`src/rtl/toggle_decoder.sv`:
```
// Toggle-line event decoder: each level change on Q_in becomes one pending event.
// Define TOGGLE_DECODER_SYNC_EN to add a two-flop falling-edge synchronizer on Q_in.
module toggle_decoder #(
    parameter int CNT_W = 4
) (
    input  logic             clock,
    input  logic             reset,
    input  logic             Q_in,
    input  logic             read,
    input  logic             clear,
    output logic             event_pulse,
    output logic             valid,
    output logic [CNT_W-1:0] pending,
    output logic             overflow
);

    typedef enum logic {
        INIT,
        RUN
    } state_t;

    localparam logic [CNT_W-1:0] CNT_ONE = CNT_W'(1);
    localparam logic [CNT_W-1:0] CNT_MAX = '1;

    state_t           state;
    logic             ref_q;
    logic             q_det;
    logic             init_go;
    logic             toggle;
    logic             take;
    logic [CNT_W-1:0] pend_next;
    logic             ovf_next;

`ifdef TOGGLE_DECODER_SYNC_EN
    logic       sync1;
    logic       sync2;
    logic [1:0] warm;

    always_ff @(negedge clock or posedge reset) begin
        if (reset) begin
            sync1 <= 1'b0;
            sync2 <= 1'b0;
        end else begin
            sync1 <= Q_in;
            sync2 <= sync1;
        end
    end

    // INIT waits until the synchronizer holds a real sample before capturing ref.
    always_ff @(negedge clock or posedge reset) begin
        if (reset) begin
            warm <= 2'd0;
        end else if (state == INIT && warm != 2'd2) begin
            warm <= warm + 2'd1;
        end
    end

    assign q_det   = sync2;
    assign init_go = (warm == 2'd2);
`else
    assign q_det   = Q_in;
    assign init_go = 1'b1;
`endif

    assign toggle = (state == RUN) && (q_det != ref_q);
    assign take   = read && valid && !clear;

    // Saturating pending counter; a toggle lost at saturation sets the sticky overflow.
    always_comb begin
        pend_next = pending;
        ovf_next  = overflow;
        if (clear) begin
            pend_next = toggle ? CNT_ONE : '0;
            ovf_next  = 1'b0;
        end else if (toggle && !take) begin
            if (pending == CNT_MAX) begin
                ovf_next = 1'b1;
            end else begin
                pend_next = pending + CNT_ONE;
            end
        end else if (!toggle && take) begin
            pend_next = pending - CNT_ONE;
        end
    end

    always_ff @(negedge clock or posedge reset) begin
        if (reset) begin
            state       <= INIT;
            ref_q       <= 1'b0;
            event_pulse <= 1'b0;
            pending     <= '0;
            valid       <= 1'b0;
            overflow    <= 1'b0;
        end else begin
            pending     <= pend_next;
            valid       <= (pend_next != '0);
            overflow    <= ovf_next;
            event_pulse <= toggle;
            case (state)
                INIT: begin
                    if (init_go) begin
                        ref_q <= q_det;
                        state <= RUN;
                    end
                end
                RUN: begin
                    if (toggle) begin
                        ref_q <= q_det;
                    end
                end
                default: state <= INIT;
            endcase
        end
    end

endmodule
```
`config.mk`:
```
export PLATFORM = asap7
export DESIGN_NAME = toggle_decoder
export DESIGN_NICKNAME = d
export VERILOG_FILES = /design/src/rtl/toggle_decoder.sv
export SDC_FILE = /design/constraint.sdc
export NUM_CORES = 1
export LEC_CHECK = 0
export ABC_AREA = 1
export BUFFER_PORTS_ARGS = -buffer_cell BUFx4_ASAP7_75t_R
export CAP_MARGIN = 40
export CORE_MARGIN = 1
export CORE_UTILIZATION = 45
export CORNER = WC
export CTS_CLUSTER_DIAMETER = 30
export DETAILED_ROUTE_END_ITERATION = 8
export HOLD_SLACK_MARGIN = 8.0
export PLACE_DENSITY = 0.7
export SYNTH_ARGS = -nofsm -noshare
export SYNTH_HDL_FRONTEND = slang
export SYNTH_SLANG_ARGS = --single-unit
```
`constraint.sdc`:
```
# times in ps, capacitances in fF
create_clock -name clock -period 350 [get_ports clock]
set_clock_uncertainty 15 [all_clocks]
set_input_delay 52.5 -clock clock [delete_from_list [all_inputs] [get_ports clock]]
set_output_delay 52.5 -clock clock [all_outputs]
set_load 0.5 [all_outputs]
```
==> flow_metrics.py, run 1 <==
metrics = {
    "sta": {
        "finalSetupTns_ps": -1324,
        "worst_pin_slew_ps": 118,
        "fin_hold_ws_ps": 135,
        "setup_slack_ps": -122,
        "setup_violations": 14,
        "maxSlewHeadroom_pct": 63.2,
        "maxSlewViolCount": 0,
        "hold_violations": 0,
        "rsz0062_at_grt": "yes",
    },
    "die": {
        "die_x_um": 6.47,
        "io_pins": 12,
        "start_util_pct": 47.0,
        "die_h_um": 6.47,
        "rows": 16,
        "dieArea_sq_um": 41.9,
        "core_sq_um": 19.1,
    },
    "pwr": {
        "p_leak_nw": 192,
        "p_per_area_mw_per_mm2": 5720,
        "ir_worst_vdd_uv": 2160,
    },
    "worst_setup_path": {
        "worstPathMaxFanout": 2,
        "crit_required_ps": 283,
        "startpoint_type": "register",
        "end_kind": "output pin",
        "cp-startpoint": "pending[3]$_DFF_NP0_",
        "r2r_start": "valid$_DFF_NP0_",
        "critPathKind": "register to output pin",
        "reg2reg_slack_ps": -94,
        "crit_arrival_ps": 404,
    },
    "synthesis": {
        "yosysSeqAreaShare_pct": 37.9,
        "synthTopCellsByArea": "DFFASRHQNx1 38%, AOI21x1 10%, OAI21x1 10%",
        "syn_area_per_cell_sq_um": 0.134,
        "synth_top_area_share_pct": 37.9,
        "synth-seq-cells": 9,
        "synthDistinctLibCells": 19,
        "synth_largest_area_cell": "DFFASRHQNx1",
        "syn_inst": 67,
        "netlist_area_sq_um": 9.00,
        "synth_warnings": 1,
    },
    "layout": {
        "drive_above_1_share_pct": 50.8,
        "n_antenna_cell": 0,
        "areaGrowthSynthToFinish_pct": 72.1,
        "finalInstanceArea_sq_um": 15.5,
        "fin_util_pct": 80.9,
        "nets": 134,
    },
    "cts": {
        "cts.sinks": 9,
        "clockRootBuffer": "BUFx2",
        "ctsHoldBuffers": 0,
        "cts_tree": "built",
        "clockBufferDepth": 2,
        "htreeDepth": 1,
        "cts.clk_slew.worst_paths_ps": 16,
        "insertion_delay_ps": 79,
        "cts_made_buffers": 3,
    },
    "worst_hold_path": {
        "min_from": "Q_in",
        "hold_path.class": "primary input to register",
    },
    "global_routing": {
        "gr-total-overflow": 0,
        "grt_max_degree": 10,
        "grt_pass1_vias": 752,
        "grt_usage_pct": 5.59,
        "grt_pass1_wl_um": 287,
    },
    "placed_design": {
        "dp_slack_ps": -208,
        "dp_hpwl_um": 129,
        "port_buffers": 11,
        "place_area_sq_um": 13.5,
        "gp_congestion": 0.507,
    },
    "status": {
        "violations": "negative setup slack",
        "status": "finished with violations",
    },
    "drt": {
        "vias_per_cell": 4.60,
        "routed_wl_um": 168,
        "routedWlPerCell_um": 1.05,
        "first_pass_iters": 2,
        "drc": 0,
        "drtAntennaViolNets": 0,
        "drtIter0Drc": 13,
        "num_vias": 736,
    },
    "run": {
        "max_cap_viol_count": 0,
    },
}
-- cell usage after synthesis --
| master | count |
|---|---|
| INVx1 | 13 |
| DFFASRHQNx1 | 9 |
| AOI21x1 | 8 |
| OAI21x1 | 8 |
| NOR2x1 | 5 |
| NAND2x1 | 4 |
| AND2x2 | 3 |
| INVx2 | 2 |
| INVx4 | 2 |
| NAND2x2 | 2 |
| NAND3x1 | 2 |
| NOR2x2 | 2 |
| AND2x4 | 1 |
| AND3x1 | 1 |
| BUFx2 | 1 |
| NAND3x2 | 1 |
| OA21x2 | 1 |
| TIEHIx1 | 1 |
| XOR2x2 | 1 |
-- critical path: stages, from the launching register on --
cell         delay, ps
DFFASRHQNx1         93
INVx1               28
BUFx4f              29
-- final cells by class --
type,count,area (sq um)
Multi-Input combinational cell,39,4.72
Timing Repair Buffer,41,3.97
Fill cell,92,3.65
Sequential cell,9,3.41
Inverter,16,1.36
Tap cell,32,0.933
Clock inverter,10,0.437
Tie cell,10,0.437
Clock buffer,3,0.219
-- cell families (layout without fill, tap and decap cells) --
family | Yosys count | in the layout | synth area share (%)
AOI/OAI and AO/OA | 17 | 17 | 21.9
xor gates and xnor gates | 1 | 1 | 1.78
buffers and inverters | 18 | 70 | 10.4
DFF | 9 | 9 | 37.9
other | 1 | 10 | 0.486
and+or+nand+nor | 21 | 21 | 27.6
-- cells in the final DEF, fill, tap and decap left out, types with 5 or more instances in the layout --
cell type / Yosys / routed
BUFx6f: 0 / 6
OAI21x1: 8 / 8
INVx1: 13 / 18
DFFASRHQNx1: 9 / 9
AOI21x1: 8 / 8
INVx2: 2 / 5
BUFx3: 0 / 8
BUFx2: 1 / 23
TIEHIx1: 1 / 10
-- path summary, 6_finish.rpt --
check / cells after the start / end
worst max-delay path: 2 / pending[3]
worst min-delay path: 1 / ref_q$_DFFE_NP0P_
worst max register to register: 12 / valid$_DFF_NP0_
worst min register to register: 6 / valid$_DFF_NP0_
max in group asynchronous: 2 / pending[1]$_DFF_NP0_
min in group asynchronous: 2 / ref_q$_DFFE_NP0P_
-- flip-flops by register name (all words and copies together) (netlist names) --
| register | count |
|---|---|
| pending | 4 |
| valid | 1 |
| overflow | 1 |
| ref_q | 1 |
| event_pulse | 1 |
| state | 1 |
-- metrics by stage --
stage | instances | power [mW]
after floorplan | 76 | 0.0474
after global placement | 138 | 0.0615
after detailed placement | 138 | 0.0617
after CTS | 156 | 0.0867
after global routing | 160 | 0.0931
final | 160 | 0.0885
-- routing by layer --
layer  track usage, %  wire (um)
M2               10.6         67
M3               11.1         84
M4               2.70         10
M5               3.18          7
M6                  0          0
M7                  0          0
-- where the power goes --
group	switching (mW)	internal, mW	total, mW
registers	0.00150	0.0206	0.0221
logic	0.0194	0.0212	0.0408
clock network	0.0148	0.0108	0.0256
total	0.0357	0.0526	0.0885
-- repair_timing --
item / in CTS / in global routing
setup endpoints to repair: 14 / 14
gates resized for setup: 23 / 1
setup buffers: 8 / 4
pin swaps: 6 / 6
(Power assumes the default switching activity.)
==> run 2: changes to the inputs <==
--- a/config.mk
+++ b/config.mk
@@ -8,13 +8,14 @@
 export ABC_AREA = 1
 export BUFFER_PORTS_ARGS = -buffer_cell BUFx4_ASAP7_75t_R
 export CAP_MARGIN = 40
+export CORE_ASPECT_RATIO = 0.7
 export CORE_MARGIN = 1
-export CORE_UTILIZATION = 45
+export CORE_UTILIZATION = 35
 export CORNER = WC
 export CTS_CLUSTER_DIAMETER = 30
 export DETAILED_ROUTE_END_ITERATION = 8
 export HOLD_SLACK_MARGIN = 8.0
-export PLACE_DENSITY = 0.7
+export PLACE_DENSITY = 0.58
 export SYNTH_ARGS = -nofsm -noshare
 export SYNTH_HDL_FRONTEND = slang
 export SYNTH_SLANG_ARGS = --single-unit
==> run 2 against run 1 <==
The flow still finishes with violations (negative setup slack). Global-route usage is 0.49 points lower. Clock power hardly changed. Total power is 0.40% lower. Sequential power hardly changed. Worst setup slack worse by 1.7 ps. Critical endpoint is now pending[0]. Largest power group unchanged.
==> flow_metrics.py, run 2 (synthesis results as in run 1) <==
metrics = {
    "die": {
        "dieArea_sq_um": 50.3,
        "rows": 15,
        "die_x_um": 8.06,
        "start_util_pct": 37.1,
        "core_sq_um": 24.3,
        "io_pins": 12,
        "die_h_um": 6.24,
    },
    "cts": {
        "clockBufferDepth": 2,
        "htreeDepth": 1,
        "insertion_delay_ps": 79,
        "cts.clk_slew.worst_paths_ps": 16,
        "cts.sinks": 9,
        "ctsHoldBuffers": 0,
        "cts_tree": "built",
        "clockRootBuffer": "BUFx2",
        "cts_made_buffers": 3,
    },
    "worst_setup_path": {
        "crit_arrival_ps": 406,
        "startpoint_type": "register",
        "critPathKind": "register to output pin",
        "crit_required_ps": 283,
        "end_kind": "output pin",
        "worstPathMaxFanout": 2,
    },
    "global_routing": {
        "grt_max_degree": 10,
        "gr-total-overflow": 0,
        "grt_pass1_vias": 747,
        "grt_usage_pct": 5.10,
        "grt_pass1_wl_um": 304,
    },
    "layout": {
        "n_antenna_cell": 0,
        "largest_reg_flops": 4,
        "layout_commonest_cell": "INVx1",
        "drive_above_1_share_pct": 50.4,
        "fillers": 148,
        "nets": 131,
        "top_register": "pending",
        "layout_common_cells": "18 x INVx1, 15 x BUFx2, 13 x BUFx3, 10 x TIEHIx1, 9 x DFFASRHQNx1",
        "finalInstanceArea_sq_um": 15.4,
        "instances_no_fill": 155,
        "areaGrowthSynthToFinish_pct": 71.3,
    },
    "drt": {
        "drt-m2-wl_um": 79,
        "vias_per_cell": 4.68,
        "wl_m4_um": 15,
        "first_pass_iters": 2,
        "routedWlPerCell_um": 1.13,
        "m3_length_um": 74,
        "drc": 0,
        "routed_wl_um": 175,
        "num_vias": 725,
        "drtIter0Drc": 1,
        "drtAntennaViolNets": 0,
    },
    "placed_design": {
        "place_area_sq_um": 13.6,
        "placed_cells": 138,
        "dp_hpwl_um": 145,
        "gp_congestion": 0.473,
        "port_buffers": 11,
    },
    "pwr": {
        "ir_worst_vdd_uv": 1010,
        "p_leak_nw": 195,
        "p_per_area_mw_per_mm2": 5720,
    },
    "sta": {
        "maxSlewHeadroom_pct": 61.1,
        "worst_pin_slew_ps": 124,
        "setup_slack_ps": -124,
        "rsz0062_at_grt": "yes",
        "setup_violations": 14,
        "maxSlewViolCount": 0,
        "hold_violations": 0,
    },
    "run": {
        "max_cap_viol_count": 0,
    },
    "status": {
        "violations": "negative setup slack",
        "status": "finished with violations",
    },
    "worst_hold_path": {
        "hold_path.class": "register to register",
    },
}
[run 2: metrics by stage]
step	setup TNS [ps]	setup WS [ps]	total power [mW]	hold slack, ps	utilization [%]
after detailed placement	-1515	-210	0.0625	118	56.2
after global placement	-1486	-205	0.0625	117	56.2
after global routing	-1427	-133	0.0929	125	63.5
after floorplan	-777	-144	0.0474	89.5	-
after CTS	-1351	-123	0.0880	121	62.3
final	-1335	-124	0.0882	120	63.5
[run 2: cell type report]
class | instances | area, sq um | area share, %
clock buffers | 3 | 0.219 | 1.42
clock inverters | 10 | 0.437 | 2.84
inverters | 16 | 1.36 | 8.80
multi-input cells | 39 | 4.86 | 31.5
flip-flops and latches | 9 | 3.41 | 22.1
well taps | 30 | 0.875 | 5.68
tie cells | 10 | 0.437 | 2.84
repair buffers | 38 | 3.82 | 24.8
[run 2: layer usage]
metal | up-vias | GRT usage [%] | part of all wire, %
M1 | 306 | - | -
M2 | 372 | 10.8 | 45
M3 | 35 | 8.76 | 42
M4 | 12 | 2.91 | 8.6
M5 | 0 | 2.86 | 2.9
M6 | 0 | 0 | 0
M7 | - | 0 | 0
[run 2: what timing repair did]
| action | CTS | global route |
|---|---|---|
| hold endpoints to repair | 0 | 0 |
| setup endpoints to repair | 14 | 14 |
| setup buffers | 6 | 4 |
| gates resized for setup | 24 | 5 |
| pin swaps | 9 | 5 |
[run 2: where the power goes]
part | internal [mW] | leakage [nW] | total, mW | switching (mW)
sequential | 0.0206 | 19.7 | 0.0222 | 0.00159
combinational | 0.0209 | 169 | 0.0404 | 0.0193
clock | 0.0108 | 6.36 | 0.0256 | 0.0147
[run 2: worst paths after layout]
check / start / end / slack (ps) / cells after the start
min: overflow$_DFFE_NP0P_ / overflow$_DFFE_NP0P_ / 120 / 3
min in group asynchronous: reset / event_pulse$_DFF_NP0_ / 174 / 2
max reg2reg: valid$_DFF_NP0_ / valid$_DFF_NP0_ / -70 / 11
max in group asynchronous: reset / pending[2]$_DFF_NP0_ / 113 / 2
max: pending[0]$_DFF_NP0_ / pending[0] / -124 / 2
min reg2reg: overflow$_DFFE_NP0P_ / overflow$_DFFE_NP0P_ / 120 / 3
[run 2: worst max-delay path, stage by stage (launching register included)]
cell and delay (ps):
DFFASRHQNx1 103, INVx2 23, BUFx6f 26
==> run 3: changes to the inputs <==
--- a/config.mk
+++ b/config.mk
@@ -12,6 +12,7 @@
 export CORE_MARGIN = 1
 export CORE_UTILIZATION = 35
 export CORNER = WC
+export CTS_BUF_LIST = BUFx4_ASAP7_75t_R
 export CTS_CLUSTER_DIAMETER = 30
 export DETAILED_ROUTE_END_ITERATION = 8
 export HOLD_SLACK_MARGIN = 8.0
==> run 3 against run 2 <==
The flow still finishes with violations (negative setup slack). Sequential share of layout area fell by 0.53 points. Clock power up 20%. Sequential cell count is the same. Via count rose by 5.7%. Die area did not move. Final cell count rose by 0.65%. First-iteration DRC count shrank 100%. Routed wire length rose by 2.9%. Utilization grew 1.6 points. Hold slack improved by 0.25 ps. Global-route usage barely moved. Highest routed layer unchanged.
==> flow_metrics.py, run 3 (synthesis results as in run 1) <==
metrics = {
    "sta": {
        "maxSlewHeadroom_pct": 62.0,
        "setup_violations": 14,
        "worst_pin_slew_ps": 121,
        "fin_hold_ws_ps": 120,
        "maxSlewViolCount": 0,
        "setup_slack_ps": -138,
        "rsz0062_at_grt": "yes",
        "hold_violations": 0,
    },
    "placed_design": {
        "dp_hpwl_um": 145,
        "port_buffers": 11,
        "dp_slack_ps": -210,
        "gp_congestion": 0.473,
    },
    "drt": {
        "drc": 0,
        "drtIter0Drc": 0,
        "drtAntennaViolNets": 0,
        "routedWlPerCell_um": 1.15,
        "first_pass_iters": 1,
        "m3_length_um": 77,
        "vias_per_cell": 4.91,
        "wl_m4_um": 16,
        "drt-m2-wl_um": 81,
        "num_vias": 766,
        "routed_wl_um": 180,
    },
    "cts": {
        "cts.clk_slew.worst_paths_ps": 15,
        "cts.sinks": 9,
        "htreeDepth": 1,
        "cts_made_buffers": 3,
        "clockRootBuffer": "BUFx4",
        "ctsHoldBuffers": 0,
        "clockBufferDepth": 2,
        "insertion_delay_ps": 95,
        "cts_tree": "built",
    },
    "worst_setup_path": {
        "worstPathMaxFanout": 2,
        "startpoint_type": "register",
        "crit_arrival_ps": 421,
        "crit_required_ps": 283,
        "critPathKind": "register to output pin",
        "end_kind": "output pin",
    },
    "global_routing": {
        "grt_pass1_vias": 758,
        "grt_max_degree": 10,
        "gr-total-overflow": 0,
        "grt_usage_pct": 5.10,
        "grt_pass1_wl_um": 307,
    },
    "pwr": {
        "ir_worst_vdd_uv": 1100,
        "p_per_area_mw_per_mm2": 5990,
        "power_mw": 0.0945,
        "p_leak_nw": 204,
    },
    "status": {
        "status": "finished with violations",
        "violations": "negative setup slack",
    },
    "layout": {
        "n_antenna_cell": 0,
        "nets": 132,
        "top_register": "pending",
        "drive_above_1_share_pct": 50.8,
        "layout_commonest_cell": "INVx1",
        "largest_reg_flops": 4,
        "layout_common_cells": "18 x INVx1, 12 x BUFx2, 11 x BUFx3, 10 x TIEHIx1",
        "areaGrowthSynthToFinish_pct": 75.5,
        "fin_util_pct": 65.0,
    },
    "die": {
        "io_pins": 12,
        "die_x_um": 8.06,
        "die_h_um": 6.24,
        "rows": 15,
        "dieArea_sq_um": 50.3,
        "start_util_pct": 37.1,
        "core_sq_um": 24.3,
    },
    "worst_hold_path": {
        "hold_path.class": "register to register",
    },
    "run": {
        "max_cap_viol_count": 0,
    },
}
## run 3: changes by cell type in the layout (fill, tap and decap cells not counted), sizes merged
| cell | previous run | this run |
|---|---|---|
| BUF | 41 | 42 |
## run 3: layer usage
layer | up-vias | global-route usage, % | part of all wire [%]
M1 | 308 | - | -
M2 | 407 | 10.6 | 45
M3 | 38 | 9.11 | 43
M4 | 13 | 3.24 | 8.9
M5 | 0 | 2.29 | 3.3
M6 | 0 | 0 | 0
M7 | - | 0 | 0
## run 3: final timing paths
kind / startpoint / to / slack [ps] / cells past startpoint
max: pending[0]$_DFF_NP0_ / pending[0] / -138 / 2
min: overflow$_DFFE_NP0P_ / overflow$_DFFE_NP0P_ / 120 / 3
max reg2reg: valid$_DFF_NP0_ / valid$_DFF_NP0_ / -68 / 11
min reg2reg: overflow$_DFFE_NP0P_ / overflow$_DFFE_NP0P_ / 120 / 3
max in group asynchronous: reset / pending[2]$_DFF_NP0_ / 133 / 2
min in group asynchronous: reset / event_pulse$_DFF_NP0_ / 158 / 2
## run 3: worst max-delay path, stage by stage, from the launching register on
cell	delay (ps)
DFFASRHQNx1	102
INVx2	23
BUFx6f	26
## run 3: repair_timing
item	4_1_cts	5_1_grt
hold endpoints to repair	0	0
endpoints found under the setup margin	14	14
setup buffers	7	3
resized for setup	25	8
pin swaps	12	12
## run 3: per-stage QoR
step / instances / cell area (sq um) / TNS, ps
global placement: 138 / 13.6 / -1486
CTS: 155 / 15.4 / -1335
floorplan: 76 / 9.97 / -777
global route: 156 / 15.8 / -1409
detailed placement: 138 / 13.6 / -1515
finish: 156 / 15.8 / -1335
## run 3: area by class of cell
cell class / count / area, sq um
Tap cell: 30 / 0.875
Timing Repair Buffer: 39 / 4.08
Clock inverter: 10 / 0.437
Sequential cell: 9 / 3.41
Tie cell: 10 / 0.437
Fill cell: 149 / 8.49
Inverter: 16 / 1.39
Clock buffer: 3 / 0.306
Multi-Input combinational cell: 39 / 4.86
## run 3: where the power goes
part | total (mW) | switching (mW) | internal, mW
Clock | 0.0308 | 0.0148 | 0.0160
Sequential | 0.0222 | 0.00158 | 0.0206
Combinational | 0.0415 | 0.0195 | 0.0218
